`src/rtl/alu_arbiter_pkg.sv`:
```
// Shared definitions for the two-port ALU arbiter: ALU op encodings, op width and FSM states.
package alu_arbiter_pkg;

    localparam int OP_W = 3;

    typedef enum logic [OP_W-1:0] {
        OP_ADD = 3'd0,
        OP_SUB = 3'd1,
        OP_AND = 3'd2,
        OP_OR  = 3'd3,
        OP_XOR = 3'd4,
        OP_SLL = 3'd5,
        OP_SRL = 3'd6,
        OP_SRA = 3'd7
    } alu_op_e;

    typedef enum logic [1:0] {
        ST_IDLE = 2'd0,
        ST_EXEC = 2'd1,
        ST_RESP = 2'd2
    } state_e;

endpackage

```
`src/rtl/alu_arb_pick.sv`:
```
// Grant selection for two requesters: on a tie the requester not granted last wins.
module alu_arb_pick
    import alu_arbiter_pkg::*;
(
    input  logic [1:0] valid,
    input  logic       last,
    output logic [1:0] grant
);

    always_comb begin
        grant = valid;
        if (valid[0] && valid[1]) begin
            grant = last ? 2'b01 : 2'b10;
        end
    end

endmodule

```
`src/rtl/alu_arbiter.sv`:
```
// Two-requester front end for a shared combinational ALU, sequenced IDLE -> EXEC -> RESP.
// Define ALU_ARB_RR_EN for round-robin arbitration; otherwise requester 0 has fixed priority.
module alu_arbiter
    import alu_arbiter_pkg::*;
#(
    parameter int DATA_W = 32
) (
    input  logic              clk,
    input  logic              rst,
    input  logic              req0_valid,
    output logic              req0_ready,
    input  logic [OP_W-1:0]   req0_op,
    input  logic [DATA_W-1:0] req0_a,
    input  logic [DATA_W-1:0] req0_b,
    input  logic              req1_valid,
    output logic              req1_ready,
    input  logic [OP_W-1:0]   req1_op,
    input  logic [DATA_W-1:0] req1_a,
    input  logic [DATA_W-1:0] req1_b,
    output logic              rsp0_valid,
    input  logic              rsp0_ready,
    output logic [DATA_W-1:0] rsp0_data,
    output logic              rsp1_valid,
    input  logic              rsp1_ready,
    output logic [DATA_W-1:0] rsp1_data,
    output logic [OP_W-1:0]   alu_op,
    output logic [DATA_W-1:0] alu_a,
    output logic [DATA_W-1:0] alu_b,
    input  logic [DATA_W-1:0] alu_c,
    output logic              busy
);

    state_e            state_q, state_d;
    logic [OP_W-1:0]   op_q;
    logic [DATA_W-1:0] a_q, b_q, result_q;
    logic              owner_q;
    logic              last_q;
    logic              accept;
    logic              rsp_done;
    logic [1:0]        grant;

    alu_arb_pick u_pick (
        .valid ({req1_valid, req0_valid}),
        .last  (last_q),
        .grant (grant)
    );

`ifdef ALU_ARB_RR_EN
    always_ff @(posedge clk or posedge rst) begin
        if (rst) begin
            last_q <= 1'b1;
        end else if (accept) begin
            last_q <= grant[1];
        end
    end
`else
    // Pinning the pointer at requester 1 makes the picker fixed-priority for requester 0.
    assign last_q = 1'b1;
`endif

    // NOTE: sequential state uses non-blocking assignments so every register sees pre-edge values.
    always_ff @(posedge clk or posedge rst) begin
        if (rst) begin
            state_q <= ST_IDLE;
        end else begin
            state_q <= state_d;
        end
    end

    // NOTE: each combinational output is given a default first, so no latch can be inferred.
    always_comb begin
        state_d = state_q;
        case (state_q)
            ST_IDLE: if (accept)   state_d = ST_EXEC;
            ST_EXEC:               state_d = ST_RESP;
            ST_RESP: if (rsp_done) state_d = ST_IDLE;
            default:               state_d = ST_IDLE;
        endcase
    end

    always_comb begin
        req0_ready = 1'b0;
        req1_ready = 1'b0;
        rsp0_valid = 1'b0;
        rsp1_valid = 1'b0;
        accept     = 1'b0;
        rsp_done   = 1'b0;
        busy       = (state_q != ST_IDLE);
        case (state_q)
            ST_IDLE: begin
                req0_ready = grant[0];
                req1_ready = grant[1];
                accept     = |grant;
            end
            ST_RESP: begin
                rsp0_valid = !owner_q;
                rsp1_valid = owner_q;
                rsp_done   = owner_q ? rsp1_ready : rsp0_ready;
            end
            default: ;
        endcase
    end

    // NOTE: these registers are reset because they drive the ALU and response ports directly.
    always_ff @(posedge clk or posedge rst) begin
        if (rst) begin
            op_q     <= '0;
            a_q      <= '0;
            b_q      <= '0;
            owner_q  <= 1'b0;
            result_q <= '0;
        end else begin
            if (accept) begin
                owner_q <= grant[1];
                op_q    <= grant[1] ? req1_op : req0_op;
                a_q     <= grant[1] ? req1_a  : req0_a;
                b_q     <= grant[1] ? req1_b  : req0_b;
            end
            if (state_q == ST_EXEC) begin
                result_q <= alu_c;
            end
        end
    end

    assign alu_op    = op_q;
    assign alu_a     = a_q;
    assign alu_b     = b_q;
    assign rsp0_data = result_q;
    assign rsp1_data = result_q;

endmodule

```
`config.mk`:
```
export PLATFORM = asap7
export DESIGN_NAME = alu_arbiter
export DESIGN_NICKNAME = d
export VERILOG_FILES = /design/src/rtl/alu_arbiter_pkg.sv /design/src/rtl/alu_arb_pick.sv /design/src/rtl/alu_arbiter.sv
export SDC_FILE = /design/constraint.sdc
export NUM_CORES = 1
export LEC_CHECK = 0
export BUFFER_PORTS_ARGS = -buffer_cell BUFx2_ASAP7_75t_R
export CORE_ASPECT_RATIO = 1.25
export CORE_MARGIN = 2.5
export CORE_UTILIZATION = 30
export CORNER = TC
export DETAILED_ROUTE_END_ITERATION = 16
export PLACE_DENSITY = 0.61
export SLEW_MARGIN = 10
export SYNTH_ARGS = -nofsm -noshare
export SYNTH_HDL_FRONTEND = slang
export SYNTH_SLANG_ARGS = --single-unit
```
`constraint.sdc`:
```
# times in ps, capacitances in fF
create_clock -name clk -period 390 [get_ports clk]
set_clock_uncertainty 5 [all_clocks]
set_input_delay 19.5 -clock clk [delete_from_list [all_inputs] [get_ports clk]]
set_output_delay 19.5 -clock clk [all_outputs]
set_load 10 [all_outputs]
```
`asap7_excerpts/config.mk`:
```
# Some lines of asap7/config.mk
# A value set with ?= is a default, which the design's own settings replace.
export DONT_USE_CELLS          = *x1p*_ASAP7* *xp*_ASAP7*
export DONT_USE_CELLS          += SDF* ICG*
export MIN_ROUTING_LAYER       ?= M2
export MIN_CLK_ROUTING_LAYER   ?= M4
export MAX_ROUTING_LAYER       ?= M7
```
`asap7_excerpts/tech.lef`:
```
# Some lines of asap7/lef/asap7_tech_1x_201209.lef
LAYER M2
  TYPE ROUTING ;
  DIRECTION HORIZONTAL ;
  WIDTH 0.018 ;
  PITCH 0.045 0.036 ;
END M2
LAYER M3
  TYPE ROUTING ;
  DIRECTION VERTICAL ;
  PITCH 0.036 ;
  WIDTH 0.018 ;
END M3
LAYER M4
  TYPE ROUTING ;
  DIRECTION HORIZONTAL ;
  PITCH 0.048 ;
  WIDTH 0.024 ;
END M4
LAYER M5
  TYPE ROUTING ;
  DIRECTION VERTICAL ;
  PITCH 0.048 ;
  WIDTH 0.024 ;
END M5
LAYER M6
  TYPE ROUTING ;
  DIRECTION HORIZONTAL ;
  PITCH 0.064 ;
  WIDTH 0.032 ;
END M6
LAYER M7
  TYPE ROUTING ;
  DIRECTION VERTICAL ;
  PITCH 0.064 ;
  WIDTH 0.032 ;
  TYPE ROUTING ;
  DIRECTION VERTICAL ;
END M7
# Some lines of asap7/lef/asap7sc7p5t_28_R_1x_220121a.lef
SITE asap7sc7p5t
  CLASS CORE ;
  SIZE 0.054 BY 0.270 ;
END asap7sc7p5t
```
`asap7_excerpts/setRC.tcl`:
```
# Some lines of asap7/setRC.tcl
# kohm/um and fF/um, for estimates until the routed wires are extracted.
set_layer_rc -layer M2 -resistance 4.62311E-02 -capacitance 1.84542E-01
set_layer_rc -layer M3 -resistance 3.63251E-02 -capacitance 1.53955E-01
set_layer_rc -layer M4 -resistance 2.03083E-02 -capacitance 1.89434E-01
set_layer_rc -layer M5 -resistance 1.93005E-02 -capacitance 1.71593E-01
set_layer_rc -layer M6 -resistance 1.18619E-02 -capacitance 1.76146E-01
set_layer_rc -layer M7 -resistance 1.25311E-02 -capacitance 1.47030E-01
set_wire_rc -signal -resistance 3.23151E-02 -capacitance 1.73323E-01
set_wire_rc -clock -resistance 5.13971E-02 -capacitance 1.44549E-01
```
`asap7_excerpts/cells.lib`:
```
/* Excerpt of the cell library that the flow read, with its values unchanged. It holds, for a
   selection of cell families, the type with the most instances after synthesis of run 1. Some cells
   of the worst setup path after synthesis of run 1 are included. Some of that path's arcs have
   their delay table, with only the index points near the path's slews and loads. Of an arc's
   conditions, only those that set its delay on the path are kept. Further tables are examples, with
   their first few index points only. Units and nominal conditions, the same in each file, are given
   once. Everything else is left out. */
/* asap7/lib/NLDM/asap7sc7p5t_INVBUF_RVT_TT_nldm_220122.lib.gz */
library (asap7sc7p5t_INVBUF_RVT_TT_nldm_211120) {
  delay_model : table_lookup;
  capacitive_load_unit (1,ff);
  leakage_power_unit : "1pW";
  time_unit : "1ps";
  voltage_unit : "1V";
  nom_temperature : 25;
  nom_voltage : 0.7;
  operating_conditions (PVT_0P7V_25C) {
    process : 1;
    temperature : 25;
    voltage : 0.7;
  }
  lu_table_template (delay_template_7x7_x1) {
    variable_1 : input_net_transition;
    variable_2 : total_output_net_capacitance;
  }
  cell (BUFx3_ASAP7_75t_R) {
    area : 0.08748;
    pin (Y) {
      direction : output;
      function : "A";
      timing () {
        related_pin : "A";
        timing_sense : positive_unate;
        timing_type : combinational;
        cell_rise (delay_template_7x7_x1) {
          index_1 ("10, 20");
          index_2 ("5.76, 11.52");
          values ( \
            "23.7218, 31.6066", \
            "26.961, 34.7612" \
          );
        }
      }
    }
    pin (A) {
      direction : input;
      capacitance : 0.62959;
    }
  }
  cell (INVx1_ASAP7_75t_R) {
    area : 0.04374;
    leakage_power () {
      value : 51.1588;
    }
    pin (Y) {
      direction : output;
      function : "!A";
    }
    pin (A) {
      direction : input;
      capacitance : 0.619928;
    }
  }
  cell (INVx2_ASAP7_75t_R) {
    area : 0.05832;
    pin (Y) {
      direction : output;
      function : "!A";
      timing () {
        related_pin : "A";
        timing_sense : negative_unate;
        timing_type : combinational;
        cell_rise (delay_template_7x7_x1) {
          index_1 ("20, 40");
          index_2 ("1.44, 2.88");
          values ( \
            "11.0707, 14.8192", \
            "14.8689, 20.0835" \
          );
        }
      }
    }
    pin (A) {
      direction : input;
      capacitance : 1.19281;
    }
  }
}
/* asap7/lib/NLDM/asap7sc7p5t_OA_RVT_TT_nldm_211120.lib.gz */
library (asap7sc7p5t_OA_RVT_TT_nldm_211120) {
  lu_table_template (delay_template_7x7_x1) {
    variable_1 : input_net_transition;
    variable_2 : total_output_net_capacitance;
  }
  cell (OA21x2_ASAP7_75t_R) {
    area : 0.10206;
    leakage_power () {
      value : 177.822;
    }
    pin (Y) {
      direction : output;
      function : "(A1 * B) + (A2 * B)";
    }
    pin (A1) {
      direction : input;
      capacitance : 0.554684;
    }
    pin (A2) {
      direction : input;
      capacitance : 0.584891;
    }
    pin (B) {
      direction : input;
      capacitance : 0.572654;
    }
  }
  cell (OAI21x1_ASAP7_75t_R) {
    area : 0.11664;
    pin (Y) {
      direction : output;
      function : "(!A1 * !A2) + (!B)";
      timing () {
        related_pin : "B";
        timing_sense : negative_unate;
        timing_type : combinational;
        when : "(!A1 * A2)";
        cell_fall (delay_template_7x7_x1) {
          index_1 ("5, 10, 20");
          index_2 ("2.88, 5.76, 11.52");
          values ( \
            "14.5718, 22.8155, 39.2879", \
            "16.1018, 24.424, 40.7615", \
            "19.373, 27.5656, 44.0847" \
          );
        }
      }
    }
    pin (A1) {
      direction : input;
      capacitance : 1.1124;
    }
    pin (A2) {
      direction : input;
      capacitance : 0.952497;
    }
    pin (B) {
      direction : input;
      capacitance : 1.25069;
    }
  }
}
/* asap7/lib/NLDM/asap7sc7p5t_SEQ_RVT_TT_nldm_220123.lib */
library (asap7sc7p5t_SEQ_RVT_TT_nldm_220123) {
  power_lut_template (passive_power_template_7x1) {
    variable_1 : input_transition_time;
  }
  cell (DFFASRHQNx1_ASAP7_75t_R) {
    area : 0.37908;
    leakage_power () {
      value : 288.555;
    }
    pin (QN) {
      direction : output;
      function : "IQN";
    }
    pin (CLK) {
      direction : input;
      capacitance : 0.462899;
      internal_power () {
        when : "(!D * !RESETN * !SETN * !QN)";
        rise_power (passive_power_template_7x1) {
          index_1 ("5, 10, 20");
          values ( \
            "0.267014, 0.264108, 0.259228" \
          );
        }
      }
    }
    pin (D) {
      direction : input;
      capacitance : 0.561679;
    }
    pin (RESETN) {
      direction : input;
      capacitance : 0.73979;
    }
    pin (SETN) {
      direction : input;
      capacitance : 1.07945;
    }
    ff (IQN,IQNN) {
      clear : "!SETN";
      clocked_on : "CLK";
      next_state : "!D";
      preset : "!RESETN";
    }
  }
}
/* asap7/lib/NLDM/asap7sc7p5t_SIMPLE_RVT_TT_nldm_211120.lib.gz */
library (asap7sc7p5t_SIMPLE_RVT_TT_nldm_211120) {
  lu_table_template (delay_template_7x7_x1) {
    variable_1 : input_net_transition;
    variable_2 : total_output_net_capacitance;
  }
  cell (AND2x2_ASAP7_75t_R) {
    area : 0.08748;
    pin (Y) {
      direction : output;
      function : "(A * B)";
      timing () {
        related_pin : "A";
        timing_sense : positive_unate;
        timing_type : combinational;
        cell_rise (delay_template_7x7_x1) {
          index_1 ("20, 40, 80");
          index_2 ("2.88, 5.76, 11.52");
          values ( \
            "26.7769, 33.0713, 44.8158", \
            "30.6699, 37.0588, 48.8393", \
            "36.3332, 42.7729, 54.6231" \
          );
        }
      }
    }
    pin (A) {
      direction : input;
      capacitance : 0.483326;
    }
    pin (B) {
      direction : input;
      capacitance : 0.526322;
    }
  }
}
```
== Word-level counts from Yosys, hierarchy flattened ==
Index checks and enable logic that the tools add are counted.

* Equality and inequality tests: 4
* Mux-type cells: 14
* Reduce and logical (&&, ||, !) cells: 6

{| class="wikitable"
|+ Operators by type and width
! operator !! number
|-
| 32-bit 2-to-1 mux || 2
|-
| 1-bit 2-to-1 mux || 7
|-
| 2-bit 2-to-1 mux || 3
|-
| 2-bit one-hot mux with 3 select lines || 1
|-
| 2-bit inequality test (second input constant) || 2
|-
| 3-bit 2-to-1 mux || 1
|-
| 2-bit by 1-bit equality test with 1-bit output (second input constant) || 1
|-
| 2-bit equality test (second input constant) || 1
|-
| 2-bit zero test || 1
|-
| 2-bit AND reduction || 1
|-
| 2-bit nonzero test || 1
|-
| 2-bit OR reduction || 1
|-
| 1-bit logical AND || 1
|-
| 1-bit zero test || 1
|}

* Bits in registers: 102
* Bits of input ports: 172
* Output and inout port bits: 136

== Logic depth before layout (Yosys ltp) ==
Gate-level depths: netlist of run 1.

* Word-level depth: 6
* Gate-level depth with buffers: 7

== By module ==
From an unflattened synthesis of run 1, not the netlist that was laid out.

* Cell total of the unflattened synthesis: 626
* Area, all modules: 80.525 µm²

{| class="wikitable"
|+ By module, submodules not included
! module !! instances !! cells an instance !! area each (µm²)
|-
| alu_arbiter || 1 || 623 || 80.248
|-
| alu_arb_pick || 1 || 3 || 0.277
|}

== Worst setup path after synthesis of run 1 ==
No wires, ideal clock.

* Path kind: reg-to-reg
* Start point: register state_q[1]
* End point: register a_q[21], in the netlist alu_a[21]
* Library setup time: 19.2 ps
* Arrival time: 217.1 ps
* Slack: 148.7 ps
* Stages on the path, launching flop included: 8
* Cells stage by stage: DFFASRHQNx1 > AND2x2 > OAI21x1 > INVx2 > BUFx3 > BUFx6f > OR2x2 > OA31x2

* Word-level cells in the longest chain between the ends: 2

{| class="wikitable"
|+ RTL lines
! item !! line !! RTL
|-
| from (decl) || alu_arbiter.sv:33 || <nowiki>state_e state_q, state_d;</nowiki>
|-
| from (signal assigned) || alu_arbiter.sv:66 || <nowiki>state_q <= state_d;</nowiki>
|-
| 2-bit zero test || alu_arbiter.sv:89 || <nowiki>case (state_q)</nowiki>
|-
| 1-bit 2-to-1 mux || alu_arbiter.sv:89 ||
|-
| to (signal assigned) || alu_arbiter.sv:116 || <nowiki>a_q <= grant[1] ? req1_a : req0_a;</nowiki>
|-
| to (decl) || alu_arbiter.sv:35 || <nowiki>logic [DATA_W-1:0] a_q, b_q, result_q;</nowiki>
|}

Every way passes these cells.
A chain may end at the register's enable or synchronous reset.

== Worst setup path after layout of run 1 ==
* Start point: register state_q[1]
* End point: register b_q[1], in the netlist alu_b[1]

* Word-level cells in the longest chain between the ends: 2

{| class="wikitable"
|+ RTL lines
! item !! line !! RTL
|-
| 2-bit zero test || alu_arbiter.sv:89 ||
|-
| 1-bit 2-to-1 mux || alu_arbiter.sv:89 ||
|-
| to (signal assigned) || alu_arbiter.sv:117 || <nowiki>b_q <= grant[1] ? req1_b : req0_b;</nowiki>
|-
| to (decl) || alu_arbiter.sv:35 ||
|}

Every way passes these cells.

== Use of the excerpt's cells after synthesis of run 1 ==
{| class="wikitable"
|+ Instances and area
! library cell !! number !! area (µm²)
|-
| INVx1 || 105 || 4.593
|-
| DFFASRHQNx1 || 102 || 38.666
|-
| OA21x2 || 100 || 10.206
|-
| BUFx3 || 5 || 0.437
|-
| OAI21x1 || 2 || 0.233
|-
| AND2x2 || 2 || 0.175
|-
| INVx2 || 1 || 0.058
|-
| other types (9) || 323 || 35.969
|-
| all cells || 640 || 90.338
|}

== Slew, load and delay along the worst setup path after synthesis of run 1 ==
No wires, ideal clock.

* Path kind: reg-to-reg
* Clock arrival at the launching flip-flop: 0.0 ps

{| class="wikitable"
|+ Arc by arc
! library cell !! timing arc !! transitions !! input transition (ps) !! fanout !! load (fF) !! arc delay (ps) !! arrival at the output (ps)
|-
| DFFASRHQNx1 || CLK->QN || rise->rise || 0.0 || 3 || 1.69 || 56.2 || 56.2
|-
| AND2x2 || A->Y || rise->rise || 28.6 || 4 || 2.99 || 28.7 || 84.9
|-
| OAI21x1 || B->Y || rise->fall || 18.7 || 5 || 3.42 || 20.5 || 105.4
|-
| INVx2 || A->Y || fall->rise || 27.5 || 5 || 2.77 || 16.5 || 121.9
|-
| BUFx3 || A->Y || rise->rise || 18.9 || 10 || 6.57 || 27.7 || 149.6
|-
| BUFx6f || A->Y || rise->rise || 23.4 || 10 || 5.21 || 22.5 || 172.1
|-
| OR2x2 || B->Y || rise->rise || 12.3 || 1 || 0.50 || 18.1 || 190.2
|-
| OA31x2 || B1->Y || rise->rise || 10.1 || 1 || 0.56 || 26.8 || 217.1
|}

* Arrival time: 217.1 ps
* Data required time: 365.8 ps
* Slack: 148.7 ps

==> results.cfg, run 1 <==
[setup_path]
critical_path.max_fanout = 67
r2r_setup_slack_ps = 37
r2r-start = state_q[1]
critPathKind = register to register
slowest_delay_ps = 73
reg2reg_to = alu_b[1]
end_kind = register
cp_cell_sequence = AND2x2 -> OAI21x1 -> BUFx6f -> OA31x2 -> BUFx2
required_ps = 438
critPathLaunchType = register
reg2regPathDepth = 5
cp.arrival_ps = 401
cpMaxStageDelayCell = OA31x2

[clock_network]
cts_tree = done
h-tree-depth = 3
clock_path_buffers = 2
cts_root_buf = BUFx4
cts_setup_buffers = 0
clk_pin_slew_worst_paths_ps = 29
clock_sink_count = 102
numCtsBuffers = 9
insertion_delay_ps = 68

[placement]
io_buffers = 307
dp_cells = 1115
hpwlAfterDp_mm = 2.31
place_congestion = 0.521

[worst_hold_path]
hp-class = primary input to asynchronous set/reset pin

[synth]
synth-seq-cells = 102
syn_area_um2 = 90.3
synth-simple-area-share_pct = 16.8
ys_seq_area_share_pct = 42.8
synth-compound-area-share_pct = 28.0
netlist_top_cells_area = DFFASRHQNx1 43%, OA31x2 16%, OA21x2 11%
synth_top_area_share_pct = 42.8
synthXorXnorAreaFrac_pct = 0
syn_area_per_cell_um2 = 0.141
yosys.area.top_type = DFFASRHQNx1
ys_types = 16
synthAdderAreaFrac_pct = 0
synth_warnings = 1
synth_comb_area_leader = compound AO/OA/AOI/OAI gates
syn_inst = 640

[route]
wl_m4_um = 583
wl_mm = 3.31
drt_first_pass_iters = 4
routed-via-count = 8853
drt-initial-drc-count = 131
ant_nets = 0
route.layer.m2.wl_mm = 1.12
wl_m3_mm = 1.40
avgRoutedWirePerCell_um = 2.24
vias_per_cell = 6.00
drc = 0

[sta]
setup_viol = 0
period_share_pct = 90.5
hold_ws_ps = 11.1
slew_headroom_pct = 18.2
worstMarginPinSlew_ps = 262
min_period_ps = 353
hold_viol_final = 0
max_freq_mhz = 2830
setup_tns_ps = 0
rsz0062_at_grt = no
slew_viol_final = 0

[die]
die-area_um2 = 501
core_area_um2 = 296
rows = 71
start_util_pct = 30.5
die_h_um = 24.4
pin_count = 308
dieWidth_um = 20.5

[power]
p_leak_nw = 102
clkPwrFrac_pct = 6.6
ir_drop_v = 0.00861
power.internal_w = 0.00135
p_sw_w = 0.00141
comb_power_share_pct = 71.6
p_per_area_nw_per_um2 = 19300
pwr-share-seq_pct = 21.7
totalPowerFinal_w = 0.00276
p_sw_share_pct = 51.0

[run]
drv_cap = 0

[global_routing]
grt_util_all_layers_pct = 7.45
grt_pass1_wl_mm = 4.63
grt.overflow.total = 0
grt_max_degree = 68
grt_pass1_vias = 7781

[cells_and_area]
layout.cells.non_filler = 1476
final_cell_mix = 654 x BUFx2, 102 x INVx1, 102 x DFFASRHQNx1, 102 x TIEHIx1, 100 x OA21x2
nNetsFinal = 1501
layout_commonest_cell = BUFx2
drive_gt1_share_pct = 69.0
synthToLayoutAreaGrowth_pct = 58.5
insertedDiodeCount = 0
fillCellCount = 1439

[outcome]
status = complete, no violations
==> kinds of logic after synthesis <==
| kind of cell | after synthesis |
|---|---|
| and+or+nand+nor | 174 |
| AOI/OAI and AO/OA | 171 |
| DFF | 102 |
| buffers and inverters | 192 |
| other | 1 |
==> sequential cells by signal, summed over array words and instances, names as in the netlist <==
signal,flops
alu_op,3
alu_a,32
alu_b,32
rsp0_data,32
owner_q,1
state_q,2
==> routing by layer <==
| metal | vias to the layer above | part of all wire [%] | track usage (%) |
|---|---|---|---|
| M6 | 2 | 0.030 | 0 |
| M5 | 4 | 6.2 | 3.74 |
| M3 | 682 | 42 | 12.8 |
| M7 | - | 0 | 0 |
| M1 | 3347 | - | - |
| M4 | 130 | 18 | 6.29 |
| M2 | 4688 | 34 | 14.2 |
==> cell type report <==
type | count | area, um2 | area share (%)
inverter | 106 | 4.71 | 3.29
multi-input combinational | 345 | 40.5 | 28.3
clock buffer | 14 | 1.65 | 1.15
timing repair buffer | 663 | 48.9 | 34.2
clock inverter | 2 | 0.146 | 0.102
tie | 102 | 4.46 | 3.12
tap | 142 | 4.14 | 2.89
sequential | 102 | 38.7 | 27.0
==> power groups by stage <==
stage	Sequential, W	Combinational, W	Clock, W
2_1_floorplan	0.000608	0.00150	0
3_3_place_gp	0.000609	0.00179	0
3_5_place_dp	0.000611	0.00180	0
4_1_cts	0.000600	0.00196	0.000189
5_1_grt	0.000607	0.00204	0.000199
6_report	0.000600	0.00198	0.000183
==> worst max-delay path by stage <==
stage | cells after the start | endpoint | slack, ps | start
2_1_floorplan | 1 | alu_a[0] | 95 | rst
3_3_place_gp | 5 | req1_ready | 76 | req0_valid
3_5_place_dp | 5 | req1_ready | 80 | req0_valid
4_1_cts | 7 | alu_b[17] | 68 | state_q[1]
5_1_grt | 5 | alu_b[11] | 36 | state_q[1]
6_report | 5 | alu_b[1] | 37 | state_q[1]
==> worst max-delay path, delay by kind of cell, from the launching register on <==
family,cells,cell delay [ps]
buf+inv,2,63
flops,1,69
simple gates,1,33
compound gates,2,87
==> stage by stage <==
step                utilization (%)  setup WS (ps)  instance area [um2]
floorplan                         -           94.5                 94.8
global placement               39.3           75.7                  116
detailed placement             39.3           80.4                  116
CTS                            45.4           68.3                  135
global route                   48.4           35.6                  143
finish                         48.4           37.0                  143
==> timing repair <==
action,in CTS,in global routing
hold endpoints to repair,140,93
resized for setup,0,0
hold buffers,227,118
==> synthesized netlist by cell type <==
cell / count
OA21x2: 100
TIEHIx1: 1
DFFASRHQNx1: 102
OR3x1: 32
OR2x2: 68
INVx1: 105
AND2x2: 2
OA31x2: 67
OAI21x1: 2
BUFx3: 5
NOR2x1: 1
INVx2: 1
AO21x1: 2
BUFx6f: 2
AND3x1: 71
BUFx2: 79
Note: power is estimated with default switching activity, not from simulation.
==> run 2: changes to the inputs <==
Settings changed: CORE_ASPECT_RATIO 1.25 to 0.5.
==> results.cfg, run 2 (synthesis gave the netlist of run 1 again) <==
[outcome]
status = complete, no violations

[global_routing]
grt_pass1_wl_mm = 4.64
grt_util_all_layers_pct = 7.43
grt_max_degree = 68
grt_pass1_vias = 8065
grt.overflow.total = 0

[setup_path]
path_buf_inv = 2
cpMaxStageDelayCell = DFFASRHQNx1
critPathLaunchType = register
slowest_delay_ps = 67
required_ps = 427
end_kind = register
cp_cell_sequence = AND2x2 -> OAI21x1 -> BUFx6f -> OA31x2 -> BUFx2
critical_path.max_fanout = 67
cp.arrival_ps = 341
reg2regPathDepth = 5
critPathKind = register to register
crit_family = buffers and inverters
path_depth = 5

[clock_network]
insertion_delay_ps = 58
hold_buffers = 169
clk_pin_slew_worst_paths_ps = 22
cts_root_buf = BUFx8
cts_setup_buffers = 0
h-tree-depth = 3
cts_tree = done
ctsResizeCount = 0
numCtsBuffers = 9
clock_sink_count = 102
clock_path_buffers = 2

[placement]
hpwlAfterDp_mm = 2.44
place_congestion = 0.557
io_buffers = 307
place_area_um2 = 115
dp_cells = 1066
dp_slack_ps = 121

[power]
ir_drop_v = 0.00613
totalPowerFinal_w = 0.00277
p_leak_nw = 91.5
p_per_area_nw_per_um2 = 21200

[die]
dieWidth_um = 29.5
pin_count = 308
die-area_um2 = 510
start_util_pct = 31.1
rows = 44
die_h_um = 17.3
core_area_um2 = 291

[route]
drt_first_pass_iters = 4
wl_mm = 3.21
wl_m3_mm = 1.72
routed-via-count = 8197
avgRoutedWirePerCell_um = 2.56
drc = 0
vias_per_cell = 6.55
wl_m4_um = 182
drt-initial-drc-count = 127
ant_nets = 0
route.layer.m2.wl_um = 852

[sta]
worst_slack_ps = 85.5
max_freq_mhz = 3280
worstMarginPinSlew_ps = 159
slew_viol_final = 0
slew_headroom_pct = 50.4
period_share_pct = 78.1
hold_viol_final = 0
setup_viol = 0
rsz0062_at_grt = no
setup_tns_ps = 0
min_period_ps = 304

[cells_and_area]
layout_commonest_cell = BUFx2
synthToLayoutAreaGrowth_pct = 44.6
layout.cells.non_filler = 1252
fillCellCount = 1469
nNetsFinal = 1331
post-route-cell-area_um2 = 131
final_cell_mix = 477 x BUFx2, 102 x INVx1, 102 x DFFASRHQNx1, 102 x TIEHIx1, 100 x OA21x2
insertedDiodeCount = 0
drive_gt1_share_pct = 64.4

[run]
drv_cap = 0

[worst_hold_path]
hp-class = primary input to asynchronous set/reset pin
## run 2: through the flow
| step | hold WS (ps) | utilization [%] |
|---|---|---|
| after global routing | 3.17 | 45.0 |
| final | 2.14 | 45.0 |
| after global placement | 47.9 | 39.5 |
| after CTS | 0.195 | 44.9 |
| after floorplan | 29.0 | - |
| after detailed placement | 47.2 | 39.5 |
## run 2: per-layer routing
metal | vias up | GRT usage [%] | share of wire [%]
M5 | 2 | 5.92 | 14
M6 | 0 | 0 | 0
M3 | 508 | 16.9 | 54
M2 | 4343 | 11.2 | 27
M4 | 337 | 2.20 | 5.7
M1 | 3007 | - | -
M7 | - | 0 | 0
## run 2: final cells by class
type	instances	area, um2	share of cell area (%)
clock buffers	9	1.57	1.21
tie cells	102	4.46	3.42
inverters	106	4.71	3.60
flip-flops and latches	102	38.7	29.6
well taps	88	2.57	1.96
clock inverters	7	1.88	1.44
repair buffers	493	36.3	27.8
multi-input cells	345	40.5	31.0
## run 2: path summary, 6_finish.rpt
path	slack [ps]	to	start
max reg2reg	86	alu_b[11]	state_q[1]
max	86	alu_b[11]	state_q[1]
min in group clk	8	alu_b[26]	req0_b[26]
min reg2reg	69	rsp0_data[15]	rsp0_data[15]
max in group asynchronous	260	rsp0_data[2]	rst
min	2	alu_a[24]	rst
## run 2: worst min-delay path, delay by kind of cell
kind | cells | cell delay [ps]
buffers and inverters | 3 | 86
## run 2: power by group
part           internal, W  leakage (nW)  total (W)  switching, W
logic             0.000694          69.1    0.00194       0.00124
clock network    0.0000938          3.28   0.000227      0.000133
registers         0.000556          19.1   0.000603     0.0000473
total              0.00134          91.5    0.00277       0.00143
==> run 3: changes to the inputs <==
Clock period 390 ps to 295 ps, I/O delays scaled along.
==> results.cfg, run 3 (synthesis gave the netlist of run 1 again) <==
[sta]
worstMarginPinSlew_ps = 141
worst_slack_ps = 4.95
slew_viol_final = 0
period_share_pct = 98.3
hold_viol_final = 0
setup_viol = 0
setup_tns_ps = 0
min_period_ps = 290
max_freq_mhz = 3450
slew_headroom_pct = 55.8
rsz0062_at_grt = yes

[power]
comb_power_share_pct = 70.2
power.internal_w = 0.00180
totalPowerFinal_w = 0.00369
pwr-share-seq_pct = 21.6
p_sw_w = 0.00188
p_per_area_nw_per_um2 = 28200
ir_drop_v = 0.00791
p_leak_nw = 92.9
clkPwrFrac_pct = 8.2
p_sw_share_pct = 51.1

[setup_path]
path_buf_inv = 2
end_kind = register
cp_cell_sequence = AND2x2 -> OAI21x1 -> BUFx8 -> OA31x2 -> BUFx2
crit_family = buffers and inverters
required_ps = 332
slowest_delay_ps = 66
critPathKind = register to register
critical_path.max_fanout = 67
cpMaxStageDelayCell = DFFASRHQNx1
cp.arrival_ps = 327
critPathLaunchType = register

[clock_network]
clk_pin_slew_worst_paths_ps = 24
cts_setup_buffers = 0
h-tree-depth = 3
cts_tree = done
cts_root_buf = BUFx8
clock_path_buffers = 2
numCtsBuffers = 9
clock_sink_count = 102
insertion_delay_ps = 59

[route]
drc = 0
wl_m4_um = 203
route.layer.m2.wl_um = 840
vias_per_cell = 6.49
routed-via-count = 8163
wl_mm = 3.22
wl_m3_mm = 1.66
avgRoutedWirePerCell_um = 2.56
drt-initial-drc-count = 162
ant_nets = 0
drt_first_pass_iters = 4

[placement]
place_congestion = 0.560
dp_slack_ps = 31.3
dp_cells = 1071
hpwlAfterDp_mm = 2.49
io_buffers = 307

[cells_and_area]
layout_commonest_cell = BUFx2
nNetsFinal = 1337
drive_gt1_share_pct = 64.6
post-route-util_pct = 45.0
fillCellCount = 1528
final_cell_mix = 478 x BUFx2, 102 x INVx1, 102 x DFFASRHQNx1, 102 x TIEHIx1, 100 x OA21x2
final-seq-area_um2 = 38.7
multi_input_area_um2 = 40.5
insertedDiodeCount = 0
synthToLayoutAreaGrowth_pct = 44.8
layout.cells.non_filler = 1258

[die]
pin_count = 308
start_util_pct = 31.1
core_area_um2 = 291
die_h_um = 17.3
rows = 44
dieWidth_um = 29.5
die-area_um2 = 510

[global_routing]
grt_pass1_wl_mm = 4.61
grt_util_all_layers_pct = 7.44
grt_pass1_vias = 8067
grt.overflow.total = 0
grt_max_degree = 68

[worst_hold_path]
hp-class = primary input to register

[run]
drv_cap = 0

[outcome]
status = complete, no violations
run 3: cell types whose count changed in the layout (fill, tap and decap cells not counted), sizes merged:
cell / change
BUF: +7
CKINVDC: -4
INV: +3
run 3: power by group through the flow:
stage	clock, W	combinational, W	sequential (W)
after floorplan	0	0.00199	0.000804
after global placement	0	0.00239	0.000808
after detailed placement	0	0.00240	0.000810
after CTS	0.000310	0.00260	0.000798
after global routing	0.000322	0.00267	0.000806
final	0.000302	0.00259	0.000797
run 3: timing repair:
action / in CTS / in global routing
endpoints found under the setup margin: 0 / 40
hold endpoints to repair: 136 / 0
hold buffers: 171 / 0
resized for setup: 0 / 1
run 3: layout make-up:
class / instances / share of cell area (%)
clock buffers: 10 / 1.36
clock inverters: 6 / 0.713
inverters: 106 / 3.60
multi-input cells: 345 / 31.0
flip-flops and latches: 102 / 29.6
well taps: 88 / 1.96
tie cells: 102 / 3.41
repair buffers: 499 / 28.4
run 3: worst paths after layout:
check | start | endpoint | slack, ps | cells after the start
setup / recovery | state_q[1] | alu_b[11] | 5 | 5
hold reg to reg | rsp0_data[12] | rsp0_data[12] | 69 | 2
setup reg to reg | state_q[1] | alu_b[11] | 5 | 5
max in group asynchronous | rst | alu_a[26] | 166 | 5
min in group asynchronous | rst | alu_a[24] | 4 | 4
hold / removal | req0_op[1] | alu_op[1] | 2 | 4
run 3: stage by stage:
| step | hold slack, ps | cell area, um2 |
|---|---|---|
| 2_1_floorplan | 24.2 | 94.8 |
| 3_3_place_gp | 37.8 | 116 |
| 3_5_place_dp | 38.1 | 116 |
| 4_1_cts | 1.30 | 131 |
| 5_1_grt | 0.331 | 131 |
| 6_report | 2.39 | 131 |
run 3: worst register-to-register path: cells and delay by family, from the launching register on:
kind / cells / stage delay (ps)
compound gates: 2 / 95
flops: 1 / 66
simple gates: 1 / 33
buf+inv: 2 / 73
run 3: metal layers:
layer / vias up / global-route usage [%]
M1: 3019 / -
M2: 4280 / 10.8
M3: 524 / 16.5
M4: 338 / 2.53
M5: 2 / 6.54
M6: 0 / 0
M7: - / 0
